<file path="config.mk">
export PLATFORM = asap7
export DESIGN_NAME = freq_divide_ctrl
export DESIGN_NICKNAME = d
export VERILOG_FILES = /design/src/rtl/freq_divide_ctrl.sv
export SDC_FILE = /design/constraint.sdc
export NUM_CORES = 1
export LEC_CHECK = 0
export BUFFER_PORTS_ARGS = -buffer_cell BUFx2_ASAP7_75t_R
export CELL_PAD_IN_SITES_DETAIL_PLACEMENT = 0
export CELL_PAD_IN_SITES_GLOBAL_PLACEMENT = 1
export CORE_MARGIN = 2.5
export CORE_UTILIZATION = 30
export CORNER = BC
export DETAILED_ROUTE_END_ITERATION = 8
export PLACE_DENSITY = 0.6
export REMOVE_ABC_BUFFERS = 1
export SLEW_MARGIN = 20
export SYNTH_ARGS = -nofsm -noshare
export SYNTH_HDL_FRONTEND = slang
export SYNTH_SLANG_ARGS = --single-unit
</file>
<file path="constraint.sdc">
# times in ps, capacitances in fF
create_clock -name clk -period 549 [get_ports clk]
set_input_delay 82.35 -clock clk [delete_from_list [all_inputs] [get_ports clk]]
set_output_delay 82.35 -clock clk [all_outputs]
set_load 0.5 [all_outputs]
</file>
<file path="src/rtl/freq_divide_ctrl.sv">
// freq_divide_ctrl: programmable tick / square-wave enable sequencer.
// Divisor and burst are loaded in IDLE; RUN emits a tick every D cycles.
module freq_divide_ctrl #(
    parameter int DIV_W       = 24,
    parameter int BURST_W     = 16,
    parameter int DEFAULT_DIV = 2
) (
    input  logic               clk,
    input  logic               rst,
    input  logic               cfg_valid,
    output logic               cfg_ready,
    input  logic [DIV_W-1:0]   cfg_div,
    input  logic [BURST_W-1:0] cfg_burst,
    input  logic               start,
    input  logic               stop,
    output logic               tick,
    output logic               out_clk,
    output logic [BURST_W-1:0] tick_cnt,
    output logic               busy,
    output logic               done
);

    typedef enum logic [1:0] {
        IDLE,
        RUN,
        DONE
    } state_t;

    state_t             state_q, state_d;
    logic [DIV_W-1:0]   div_q, div_d;
    logic [DIV_W-1:0]   cnt_q, cnt_d;
    logic [BURST_W-1:0] burst_q, burst_d;
    logic [BURST_W-1:0] tcnt_q, tcnt_d;
    logic               tick_q, tick_d;
    logic               oclk_q, oclk_d;
    logic               done_q, done_d;
    logic [DIV_W-1:0]   d_run;
    logic [DIV_W-1:0]   d_new;
    logic               last;

    // A zero divisor behaves as a divide-by-one.
    function automatic logic [DIV_W-1:0] eff(input logic [DIV_W-1:0] v);
        return (v == '0) ? DIV_W'(1) : v;
    endfunction

    assign d_run     = eff(div_q);
    assign cfg_ready = (state_q == IDLE);
    assign busy      = (state_q != IDLE);
    assign tick      = tick_q;
    assign out_clk   = oclk_q;
    assign tick_cnt  = tcnt_q;
    assign done      = done_q;

    // Next-state and next-register values; tick is scheduled one edge
    // ahead so it is visible in the cycle where the counter hits D-1.
    always_comb begin
        state_d = state_q;
        div_d   = div_q;
        burst_d = burst_q;
        cnt_d   = cnt_q;
        tcnt_d  = tcnt_q;
        tick_d  = 1'b0;
        oclk_d  = oclk_q;
        done_d  = 1'b0;
        d_new   = '0;
        last    = 1'b0;
        unique case (state_q)
            IDLE: begin
                oclk_d = 1'b0;
                if (cfg_valid) begin
                    div_d   = cfg_div;
                    burst_d = cfg_burst;
                end
                if (start) begin
                    d_new   = eff(cfg_valid ? cfg_div : div_q);
                    state_d = RUN;
                    cnt_d   = '0;
                    tcnt_d  = '0;
                    if (d_new == DIV_W'(1)) begin
                        tick_d = 1'b1;
                        tcnt_d = BURST_W'(1);
                        oclk_d = 1'b1;
                    end
                end
            end
            RUN: begin
                last = tick_q && (burst_q != '0) && (tcnt_q == burst_q);
                if (stop) begin
                    state_d = IDLE;
                    oclk_d  = 1'b0;
                    cnt_d   = '0;
                end else if (last) begin
                    state_d = DONE;
                    done_d  = 1'b1;
                end else begin
                    if (cnt_q == d_run - DIV_W'(1)) cnt_d = '0;
                    else cnt_d = cnt_q + DIV_W'(1);
                    if (cnt_d == d_run - DIV_W'(1)) begin
                        tick_d = 1'b1;
                        tcnt_d = tcnt_q + BURST_W'(1);
                        oclk_d = ~oclk_q;
                    end
                end
            end
            DONE: begin
                state_d = IDLE;
                oclk_d  = 1'b0;
            end
            default: state_d = IDLE;
        endcase
    end

    // State register.
    always_ff @(posedge clk or negedge rst) begin
        if (!rst) state_q <= IDLE;
        else      state_q <= state_d;
    end

    // Configuration, counters and registered outputs.
    always_ff @(posedge clk or negedge rst) begin
        if (!rst) begin
            div_q   <= DIV_W'(DEFAULT_DIV);
            burst_q <= '0;
            cnt_q   <= '0;
            tcnt_q  <= '0;
            tick_q  <= 1'b0;
            oclk_q  <= 1'b0;
            done_q  <= 1'b0;
        end else begin
            div_q   <= div_d;
            burst_q <= burst_d;
            cnt_q   <= cnt_d;
            tcnt_q  <= tcnt_d;
            tick_q  <= tick_d;
            oclk_q  <= oclk_d;
            done_q  <= done_d;
        end
    end

endmodule

</file>
Word level (Yosys, flattened, before mapping) --
Cells that the tools add are included.
Word-level totals: output and inout bits 21, word-level logic and storage cells 73, register bits 85, bits of input ports 45
Cells by class: reductions and logical operators 14, bitwise gates (word level) 1, add/sub/neg operators 3, equality and inequality tests 13, multiplexer cells 34
Operator list (number):
- $mux 24 | 10
- $mux 16 | 4
- $eq 24x24->1 | 2
- $logic_not 24->1 | 2
- $pmux 24 s2 | 1
- $pmux 16 s2 | 1
- $add 24x1->24 const B | 1
- $eq 24x1->1 const B | 1
- $sub 24x1->24 const B | 1
- $add 16x1->16 const B | 1
- $eq 16x16->1 | 1
- $reduce_bool 16->1 | 1
- $mux 1 | 12
- $ne 3x3->1 const B | 3
- $mux 2 | 3
- $ne 2x2->1 const B | 3
- $reduce_and 3->1 | 2
- $reduce_and 5->1 | 1
- $pmux 2 s2 | 1
- $reduce_and 2->1 | 2
- $reduce_bool 2->1 | 2
- $pmux 1 s3 | 1
- $reduce_bool 3->1 | 1
- $eq 2x1->1 const B | 1
- other kinds (6) | 7

Depth between registers and ports, before layout --
Gate-level depths: netlist (run 1).
word-level depth 13, gate-level depth with buffers 20, mapped depth without buffers 13

Least setup slack after synthesis (run 1) --
Ideal clock, no wire load.
path type register -> register, from register div_q[5], to register oclk_q (netlist: out_clk), stages on the path, launching flop included 17, data arrival time 446.1 ps, setup slack 97.0 ps, buffers on the path 3, cells stage by stage DFFASRHQNx1 -> AND4x2 -> AND4x1 -> BUFx6f -> NAND2x2 -> BUFx6f -> OA211x2 -> OR5x1 -> NOR3x1 -> AND4x2 -> BUFx3 -> AO21x1 -> XNOR2x2 -> OR5x1 -> OR5x1 -> AO21x1 -> OA211x2
On the way: word-level cells in the longest chain between the ends 11, elaborated cells between the ends (all ways) 18, classes of those cells add/sub (1); eq/ne (4); mux (10); reduce/logical (3)
Ends and longest elaborated chain:
- start: declaration | RTL line 30 | logic [DIV_W-1:0] div_q, div_d;
- start signal: assignment | RTL line 122 | div_q <= DIV_W'(DEFAULT_DIV);
- start signal: assignment | RTL line 130 | div_q <= div_d;
- $logic_not 24->1 | RTL line 43 | return (v == '0) ? DIV_W'(1) : v;
- $mux 24 | RTL line 43
- $sub 24x1->24 | RTL line 96, 98
- $eq 24x24->1 | RTL line 96 | if (cnt_q == d_run - DIV_W'(1)) cnt_d = '0;
- $mux 24 | RTL line 96
- $mux 24 | RTL line 92 | end else if (last) begin
- $mux 24 | RTL line 88 | if (stop) begin
- $mux 24 | RTL line 67 | unique case (state_q)
- $eq 24x24->1 | RTL line 98 | if (cnt_d == d_run - DIV_W'(1)) begin
- $ne 3x3->1 (no line)
- $reduce_and 3->1 (no line)
- end signal: assignment | RTL line 135 | oclk_q <= oclk_d;
- end: declaration | RTL line 35 | logic oclk_q, oclk_d;
Several ways; a longest one is shown, not always the timed one. The select of a mux whose other input is x is not followed. A chain may end at the register's enable or synchronous reset.

Final worst setup path (run 1) --
from register div_q[3], to register tcnt_q[11] (netlist: tick_cnt[11])
On the way: word-level cells in the longest chain between the ends 11
Ends and longest elaborated chain:
- $logic_not 24->1 | RTL line 43
- $mux 24 * | RTL line 43
- $sub 24x1->24 * | RTL line 96, 98
- $eq 24x24->1 | RTL line 96
- $mux 24 | RTL line 96
- $mux 24 | RTL line 92
- $mux 24 | RTL line 88
- $mux 24 | RTL line 67
- $eq 24x24->1 * | RTL line 98
- $ne 2x2->1 (no line) *
- $reduce_and 5->1 (no line) *
- end signal: assignment | RTL line 133 | tcnt_q <= tcnt_d;
- end: declaration | RTL line 33 | logic [BURST_W-1:0] tcnt_q, tcnt_d;
Every way passes the cells marked *; elsewhere a longest branch is shown, timed or not. The select of a mux whose other input is x is not followed.

==> flow_summary.ini, run 1 <==
[grt]
grt_pass1_wl_mm = 4.78
overflow = 0
grt_max_degree = 47
grt_pass1_vias = 7771
grtUsageTotal = 0.0655

[placed_design]
port_buffers = 65
dp.cells = 1126
hpwl_mm = 2.67
place_congestion = 0.601

[cells_and_area]
fin_nets = 1042
areaGrowthSynthToFinish_pct = 11.1
fillers = 1799
drive_gt1_frac = 0.297
diodes = 0
layout.cells.non_filler = 1142

[timing]
hold_viol_final = 0
finalMaxSlewViolations = 0
tightest_slew_ps = 201
fin_crit_sh = 0.952
slew_headroom = 0.370
finalCriticalPeriod_ps = 523
fmax_mhz = 1910
fin_worst_hold_slack_ps = 38.5
clock_skew_ps = 5.51
setup_viol = 0
rsz0062_at_grt = no

[yosys]
ys_types = 46
syn_area_um2 = 112
seq_area_frac_synth = 0.288
syn_inst = 866
yosysTopAreaCell = DFFASRHQNx1
synth_commonest_cells = 90 x AO21x1, 85 x DFFASRHQNx1, 74 x INVx1
synth_top_area_frac = 0.288
ys_ff_latch = 85
async_reset_ff_frac = 1.00
ys.warnings.count = 1
ys.flop_type = DFFASRHQNx1
synth.avg_cell_area_um2 = 0.129
synth_area_leaders = DFFASRHQNx1 29%, AO21x1 7.0%, XNOR2x2 7.0%, NOR2x1 4.4%, AND2x2 3.7%
post-synth-top-count-cell = AO21x1

[die]
die-area_um2 = 591
rows = 70
core_um2 = 363
ios = 66
dieWidth_um = 24.3
die_h_um = 24.3
start_util = 0.308

[job]
drv_cap = 0

[cts]
cts-root-buf = BUFx4
clock-sinks = 85
cts.hold.buffers_added = 0
clk_pin_slew_ps = 26
htree_levels = 3
cts_max_path_buffers = 2
cts_tree = done
numCtsBuffers = 9
clk_latency_ps = 53

[outcome]
run_status = finished clean

[worst_hold_path]
hold_end = burst_q[10]
hp-start = cfg_burst[10]
hold_depth = 2
min_path_type = in -> reg

[drt]
route.detailed.drc = 0
vias = 8936
drt-m2-wl_mm = 1.33
wl_m4_um = 252
drt-vias-per-instance = 7.82
wl_m3_mm = 1.61
routed_wl_mm = 3.30
firstDrtPassIters = 4
drt_iter0_markers = 217
ant_nets = 0
post_drt_wl_per_cell_um = 2.89

[critical_path]
worstRegToRegCells = 14
r2r-end = tick_cnt[11]
slowest_stage = DFFASRHQNx1
cp.arrival_ps = 562
cp_cell_sequence = AND4x1 > AND3x1 > NAND2x2 > OA211x2 > OR5x1 > NOR3x1 > AND4x2 > NAND2x1 > OA211x2 > AOI221x1 > AND4x1 > BUFx3 > AND3x1 > AO21x2
slowest_delay_ps = 58
r2r_setup_slack_ps = 26
start_kind = flop
cp_max_fo = 29
critPathRequiredTime_ps = 589
end_kind = flop
worst-setup-path-type = reg -> reg
r2r_start = div_q[3]

[power_and_ir_drop]
cellLeakagePower_nw = 68.0
peakVddDrop_v = 0.00187
p_per_area_mw_per_mm2 = 6720
power_mw = 0.835
critical path: cells and delay by family (launching register included):
kind | cells | cell delay (ps)
simple gates | 9 | 292
flops | 1 | 58
buf+inv | 1 | 36
compound gates | 4 | 100
state kept, by name, indices dropped and copies added, names as in the netlist:
signal	count
burst_q	16
cnt_q	24
div_q	24
done	1
out_clk	1
state_q	2
tick	1
tick_cnt	16
layout make-up:
type                            count  area [um^2]  area share
Clock buffer                        9        0.919     0.00739
Tap cell                          140         4.08      0.0328
Sequential cell                    85         32.2       0.259
Inverter                           74         3.24      0.0260
Tie cell                           85         3.72      0.0299
Clock inverter                      7         1.39      0.0111
Multi-Input combinational cell    649         71.5       0.575
Timing Repair Buffer               93         7.25      0.0583
cells in the final DEF, fill, tap and decap left out, drive strengths merged, types with 2 or more instances in the layout:
cell and instances:
AO221 9, OR5 13, NAND2 44, XOR2 20, OA31 2, OAI22 22
AO211 2, NOR3 8, AO21 95, BUF 102, AOI21 16, NOR2 56
AND5 8, AO22 6, OA22 3, AO32 13, AOI22 8, OA211 9
AOI221 2, AND2 48, OR4 29, NAND3 13, AND4 31, OAI21 19
DFFASRHQN 85, XNOR2 50, OA21 18, AND3 44, OR2 24, AOI211 4
OR3 30, TIEHI 85, CKINVDC 3, INV 78
how the worst max path moves through the flow:
stage | start | to | slack, ps | cells after the start
after detailed placement | div_q[10] | tick_cnt[8] | 30 | 14
after floorplan | div_q[14] | tick_cnt[8] | -22 | 13
after global routing | div_q[3] | tick_cnt[8] | 9 | 14
after global placement | div_q[10] | tick_cnt[8] | 36 | 14
final | div_q[3] | tick_cnt[11] | 26 | 14
after CTS | div_q[10] | tick_cnt[8] | 24 | 14
through the flow:
stage	util	area (um^2)	worst slack (ps)	setup TNS, ps
3_5_place_dp	0.336	122	30.1	0
6_report	0.342	124	26.3	0
2_1_floorplan	-	111	-22.4	-275
3_3_place_gp	0.336	122	36.0	0
5_1_grt	0.342	124	9.01	0
4_1_cts	0.342	124	23.6	0
kinds of logic (layout without fill, tap and decap cells):
logic type,Yosys count,count (layout),synth area share
buffers and inverters,131,183,0.0726
and+or+nand+nor,348,348,0.302
other,1,85,0.000391
AOI/OAI and AO/OA,231,231,0.236
DFF,85,85,0.288
xor gates and xnor gates,70,70,0.101
where the power goes:
group          switching, mW  internal [mW]  leakage [nW]
Clock                  0.106         0.0518          1.33
Sequential            0.0362          0.201          9.15
Combinational          0.231          0.208          57.5
timing repair:
action / CTS / global route
resized for setup: 0 / 1
setup buffers: 0 / 0
endpoints found under the setup margin: 0 / 1
metal layers:
layer,global-route usage,share of wire
M7,0,0
M6,0,0
M5,0.0147,0.032
M4,0.0205,0.076
M3,0.135,0.49
M2,0.146,0.40
Power figures use the tool's default switching activity.
==> run 2: changes to the inputs <==
- PLACE_DENSITY: 0.6 -> 0.65
==> run 2 against run 1 <==
Clock power is essentially flat; cell area barely moved; sequential share of layout area is essentially flat.
==> flow_summary.ini, run 2 (synthesis results as in run 1) <==
[outcome]
run_status = finished clean

[die]
die-area_um2 = 591
rows = 70
dieWidth_um = 24.3
die_h_um = 24.3
core_um2 = 363
start_util = 0.308
ios = 66

[drt]
drt-vias-per-instance = 7.73
routed_wl_mm = 3.20
drt_iter0_markers = 230
firstDrtPassIters = 4
route.detailed.drc = 0
vias = 8833
ant_nets = 0
post_drt_wl_per_cell_um = 2.81

[critical_path]
crit_family = simple AND/OR/NAND/NOR gates
cp-startpoint = div_q[3]
worst-setup-path-type = reg -> reg
cp.depth = 14
cp.arrival_ps = 567
start_kind = flop
cp_cell_sequence = AND4x1 > AND3x1 > NAND2x2 > OA211x2 > OR5x1 > NOR3x1 > AND4x2 > AO22x1 > AND5x1 > AND5x2 > AND4x1 > BUFx3 > AND4x1 > AO21x1
worst-path-buf-inv = 1
end_kind = flop
slowest_stage = DFFASRHQNx1
critPathRequiredTime_ps = 589
slowest_delay_ps = 56
r2r_start = div_q[3]
r2r_setup_slack_ps = 21
cp_max_fo = 29
cpMostUsedCell = AND4x1
worstRegToRegCells = 14

[placed_design]
post_dp_cell_area_um2 = 122
port_buffers = 65
hpwl_mm = 2.59
place_ws_ps = 33.9
place_congestion = 0.576

[grt]
overflow = 0
grt_max_degree = 62
grt_pass1_wl_mm = 4.67
grt_pass1_vias = 7790
grtUsageTotal = 0.0632

[timing]
setup_slack_ps = 21.2
hold_viol_final = 0
setup_viol = 0
finalMaxSlewViolations = 0
fin_worst_hold_slack_ps = 39.7
fin_crit_sh = 0.961
clock_skew_ps = 4.38
slew_headroom = 0.278
finalCriticalPeriod_ps = 528
fmax_mhz = 1890
rsz0062_at_grt = no
timing.setup.tns_ps = 0
tightest_slew_ps = 231

[power_and_ir_drop]
cellLeakagePower_nw = 67.9
switching_share = 0.444
internal_power_mw = 0.462
p_seq_frac = 0.285
netSwitchingPower_mw = 0.369
p_clk_frac = 0.187
pwr-share-comb = 0.527
peakVddDrop_v = 0.00228
p_per_area_mw_per_mm2 = 6690

[cells_and_area]
mostFrequentLayoutCell = AO21x1
mostFrequentLayoutCells = 90 x AO21x1, 85 x DFFASRHQNx1, 85 x TIEHIx1
reg_top3 = cnt_q: 24 flops, div_q: 24 flops
drive_gt1_frac = 0.296
fillers = 1792
fin_nets = 1042
diodes = 0
final_cell_area_um2 = 124
areaGrowthSynthToFinish_pct = 11.1

[cts]
numCtsBuffers = 9
cts.hold.buffers_added = 0
clk_pin_slew_ps = 24
cts_setup_buffers = 0
cts-root-buf = BUFx4
cts_resized = 0
clock-sinks = 85
htree_levels = 3
clk_latency_ps = 53
cts_max_path_buffers = 2
cts_tree = done

[job]
drv_cap = 0

[worst_hold_path]
hold_depth = 2
min_path_type = in -> reg
hp-start = cfg_burst[7]
## run 2: path summary, 6_finish.rpt
| check | endpoint |
|---|---|
| max | tick_cnt[8] |
| min reg2reg | tick_cnt[15] |
| max in group asynchronous | div_q[12] |
| max reg2reg | tick_cnt[8] |
| min in group asynchronous | cnt_q[6] |
| min | burst_q[7] |
## run 2: power groups by stage
| stage | sequential [mW] | combinational, mW | clock, mW |
|---|---|---|---|
| after floorplan | 0.254 | 0.337 | 0 |
| after global placement | 0.242 | 0.436 | 0 |
| after detailed placement | 0.242 | 0.435 | 0 |
| after CTS | 0.237 | 0.436 | 0.159 |
| after global routing | 0.240 | 0.455 | 0.165 |
| final | 0.237 | 0.438 | 0.156 |
## run 2: metrics by stage
stage | total power, mW | instances | utilization
floorplan | 0.591 | 893 | -
global placement | 0.679 | 1126 | 0.336
detailed placement | 0.677 | 1126 | 0.336
CTS | 0.832 | 1142 | 0.342
global route | 0.860 | 1142 | 0.342
finish | 0.831 | 1142 | 0.342
## run 2: layout make-up
class                           count  area [um^2]  share of cell area
Tap cell                          140         4.08              0.0329
Tie cell                           85         3.72              0.0299
Sequential cell                    85         32.2               0.259
Inverter                           74         3.24              0.0261
Clock inverter                      7         1.37              0.0110
Timing Repair Buffer               93         7.19              0.0579
Multi-Input combinational cell    649         71.5               0.575
Clock buffer                        9        0.919             0.00740
## run 2: layer usage
layer,global-route usage,vias to the layer above,routed length [um]
M1,-,3264,-
M2,0.150,5048,1340
M3,0.127,464,1550
M4,0.0166,57,234
M5,0.0123,0,80
M6,0,0,0
M7,0,-,0
## run 2: worst reg2reg max path: cells and delay by family, from the launching register on
family | cells | stage delay [ps]
compound gates | 3 | 89
buf+inv | 1 | 37
flops | 1 | 56
simple gates | 10 | 334
==> run 3: changes to the inputs <==
- CORE_MARGIN: 2.5 -> 0.75
- clock period: 549 -> 650 ps (I/O delays scaled with it)
==> run 3 against run 2 <==
Final cell count decreased by 2.0%; count of clock-buffer cells in the layout unchanged; total power decreased by 18%; largest power group unchanged; flip-flop and latch count unchanged; wire length decreased by 6.4%; core utilization decreased by 1.2 points.
==> flow_summary.ini, run 3 (synthesis results as in run 1) <==
[power_and_ir_drop]
p_clk_frac = 0.183
p_seq_frac = 0.324
peakVddDrop_v = 0.00158
internal_power_mw = 0.376
pwr-share-comb = 0.493
netSwitchingPower_mw = 0.302
p_per_area_mw_per_mm2 = 5570
cellLeakagePower_nw = 65.6
switching_share = 0.445

[critical_path]
end_kind = flop
cp.arrival_ps = 642
r2r_start = div_q[14]
start_kind = flop
worst-setup-path-type = reg -> reg
critPathRequiredTime_ps = 690
cp-startpoint = div_q[14]
cp_max_fo = 29

[placed_design]
dp.cells = 1103
hpwl_mm = 2.38
place_ws_ps = 71.1
post_dp_cell_area_um2 = 120
port_buffers = 65
place_congestion = 0.594

[cts]
cts-root-buf = BUFx4
clk_latency_ps = 53
htree_levels = 3
numCtsBuffers = 9
cts_resized = 0
cts_max_path_buffers = 2
cts_tree = done
clk_pin_slew_ps = 22
cts.hold.buffers_added = 0
clock-sinks = 85
cts_setup_buffers = 0

[die]
start_util = 0.303
ios = 66
core_um2 = 370
die_h_um = 20.8
die-area_um2 = 433
dieWidth_um = 20.8
rows = 71

[grt]
grt_pass1_vias = 7651
overflow = 0
grt_max_degree = 48
grt_pass1_wl_mm = 4.43
grtUsageTotal = 0.0826

[worst_hold_path]
hp-start = tick_cnt[15]
min_path_type = reg -> reg

[cells_and_area]
mostFrequentLayoutCell = AO21x1
diodes = 0
drive_gt1_frac = 0.278
mostFrequentLayoutCells = 90 x AO21x1, 85 x DFFASRHQNx1, 85 x TIEHIx1
areaGrowthSynthToFinish_pct = 8.96
reg_top3 = cnt_q: 24 flops, div_q: 24 flops
final_cell_area_um2 = 122
fin_nets = 1017
layout.cells.non_filler = 1119

[drt]
routed_wl_mm = 3.00
wl_m4_um = 226
dr.max_layer_used = M5
post_drt_wl_per_cell_um = 2.68
drt_iter0_markers = 233
ant_nets = 0
drt-m2-wl_mm = 1.23
vias = 8741
wl_m3_mm = 1.50
firstDrtPassIters = 4
drt-vias-per-instance = 7.81
route.detailed.drc = 0

[timing]
setup_viol = 0
clock_skew_ps = 4.80
finalMaxSlewViolations = 0
finalCriticalPeriod_ps = 602
tightest_slew_ps = 193
fmax_mhz = 1660
slew_headroom = 0.397
fin_worst_hold_slack_ps = 45.5
rsz0062_at_grt = no
hold_viol_final = 0
timing.setup.tns_ps = 0
fin_crit_sh = 0.926
setup_slack_ps = 48.1

[job]
drv_cap = 0

[outcome]
run_status = finished clean
[run 3: worst max-delay path, cell delays in order, from the launching register on]
cell and delay, ps:
DFFASRHQNx1 65, AND4x1 41, AND4x1 59, AOI21x1 47, AO21x1 37, NAND3x1 19, AOI211x1 27, AND3x1 52
NAND2x1 71, AO21x1 26, AND5x2 29, AND4x1 25, BUFx6f 19, AND4x1 28, AO21x1 12
[run 3: layout make-up]
type                            instances  area, um^2
Clock inverter                          7        1.09
Timing Repair Buffer                   68        5.06
Inverter                               74        3.24
Multi-Input combinational cell        649        71.5
Tap cell                              142        4.14
Tie cell                               85        3.72
Clock buffer                            9       0.919
Fill cell                            1828         248
Sequential cell                        85        32.2
[run 3: power groups by stage]
stage	clock network, mW	registers [mW]	logic (mW)
CTS	0.126	0.220	0.333
detailed placement	0	0.225	0.332
global route	0.132	0.223	0.347
floorplan	0	0.214	0.285
finish	0.124	0.220	0.334
global placement	0	0.224	0.333
[run 3: stage by stage]
step / total power [mW] / util
after CTS: 0.680 / 0.330
after detailed placement: 0.557 / 0.324
after floorplan: 0.499 / -
after global routing: 0.702 / 0.330
final: 0.679 / 0.330
after global placement: 0.558 / 0.324
[run 3: path summary, 6_finish.rpt]
kind | endpoint | slack (ps) | depth (start not counted)
worst max-delay path | tick_cnt[8] | 48 | 14
worst min-delay path | tick_cnt[15] | 46 | 1
worst max register to register | tick_cnt[8] | 48 | 14
worst min register to register | tick_cnt[15] | 46 | 1
max in group asynchronous | div_q[1] | 464 | 2
min in group asynchronous | out_clk | 59 | 1
[run 3: metal layers]
layer	global-route usage	vias to the layer above
M1	-	3213
M5	0.0107	0
M3	0.170	485
M4	0.0175	55
M7	0	-
M2	0.202	4988
M6	0	0
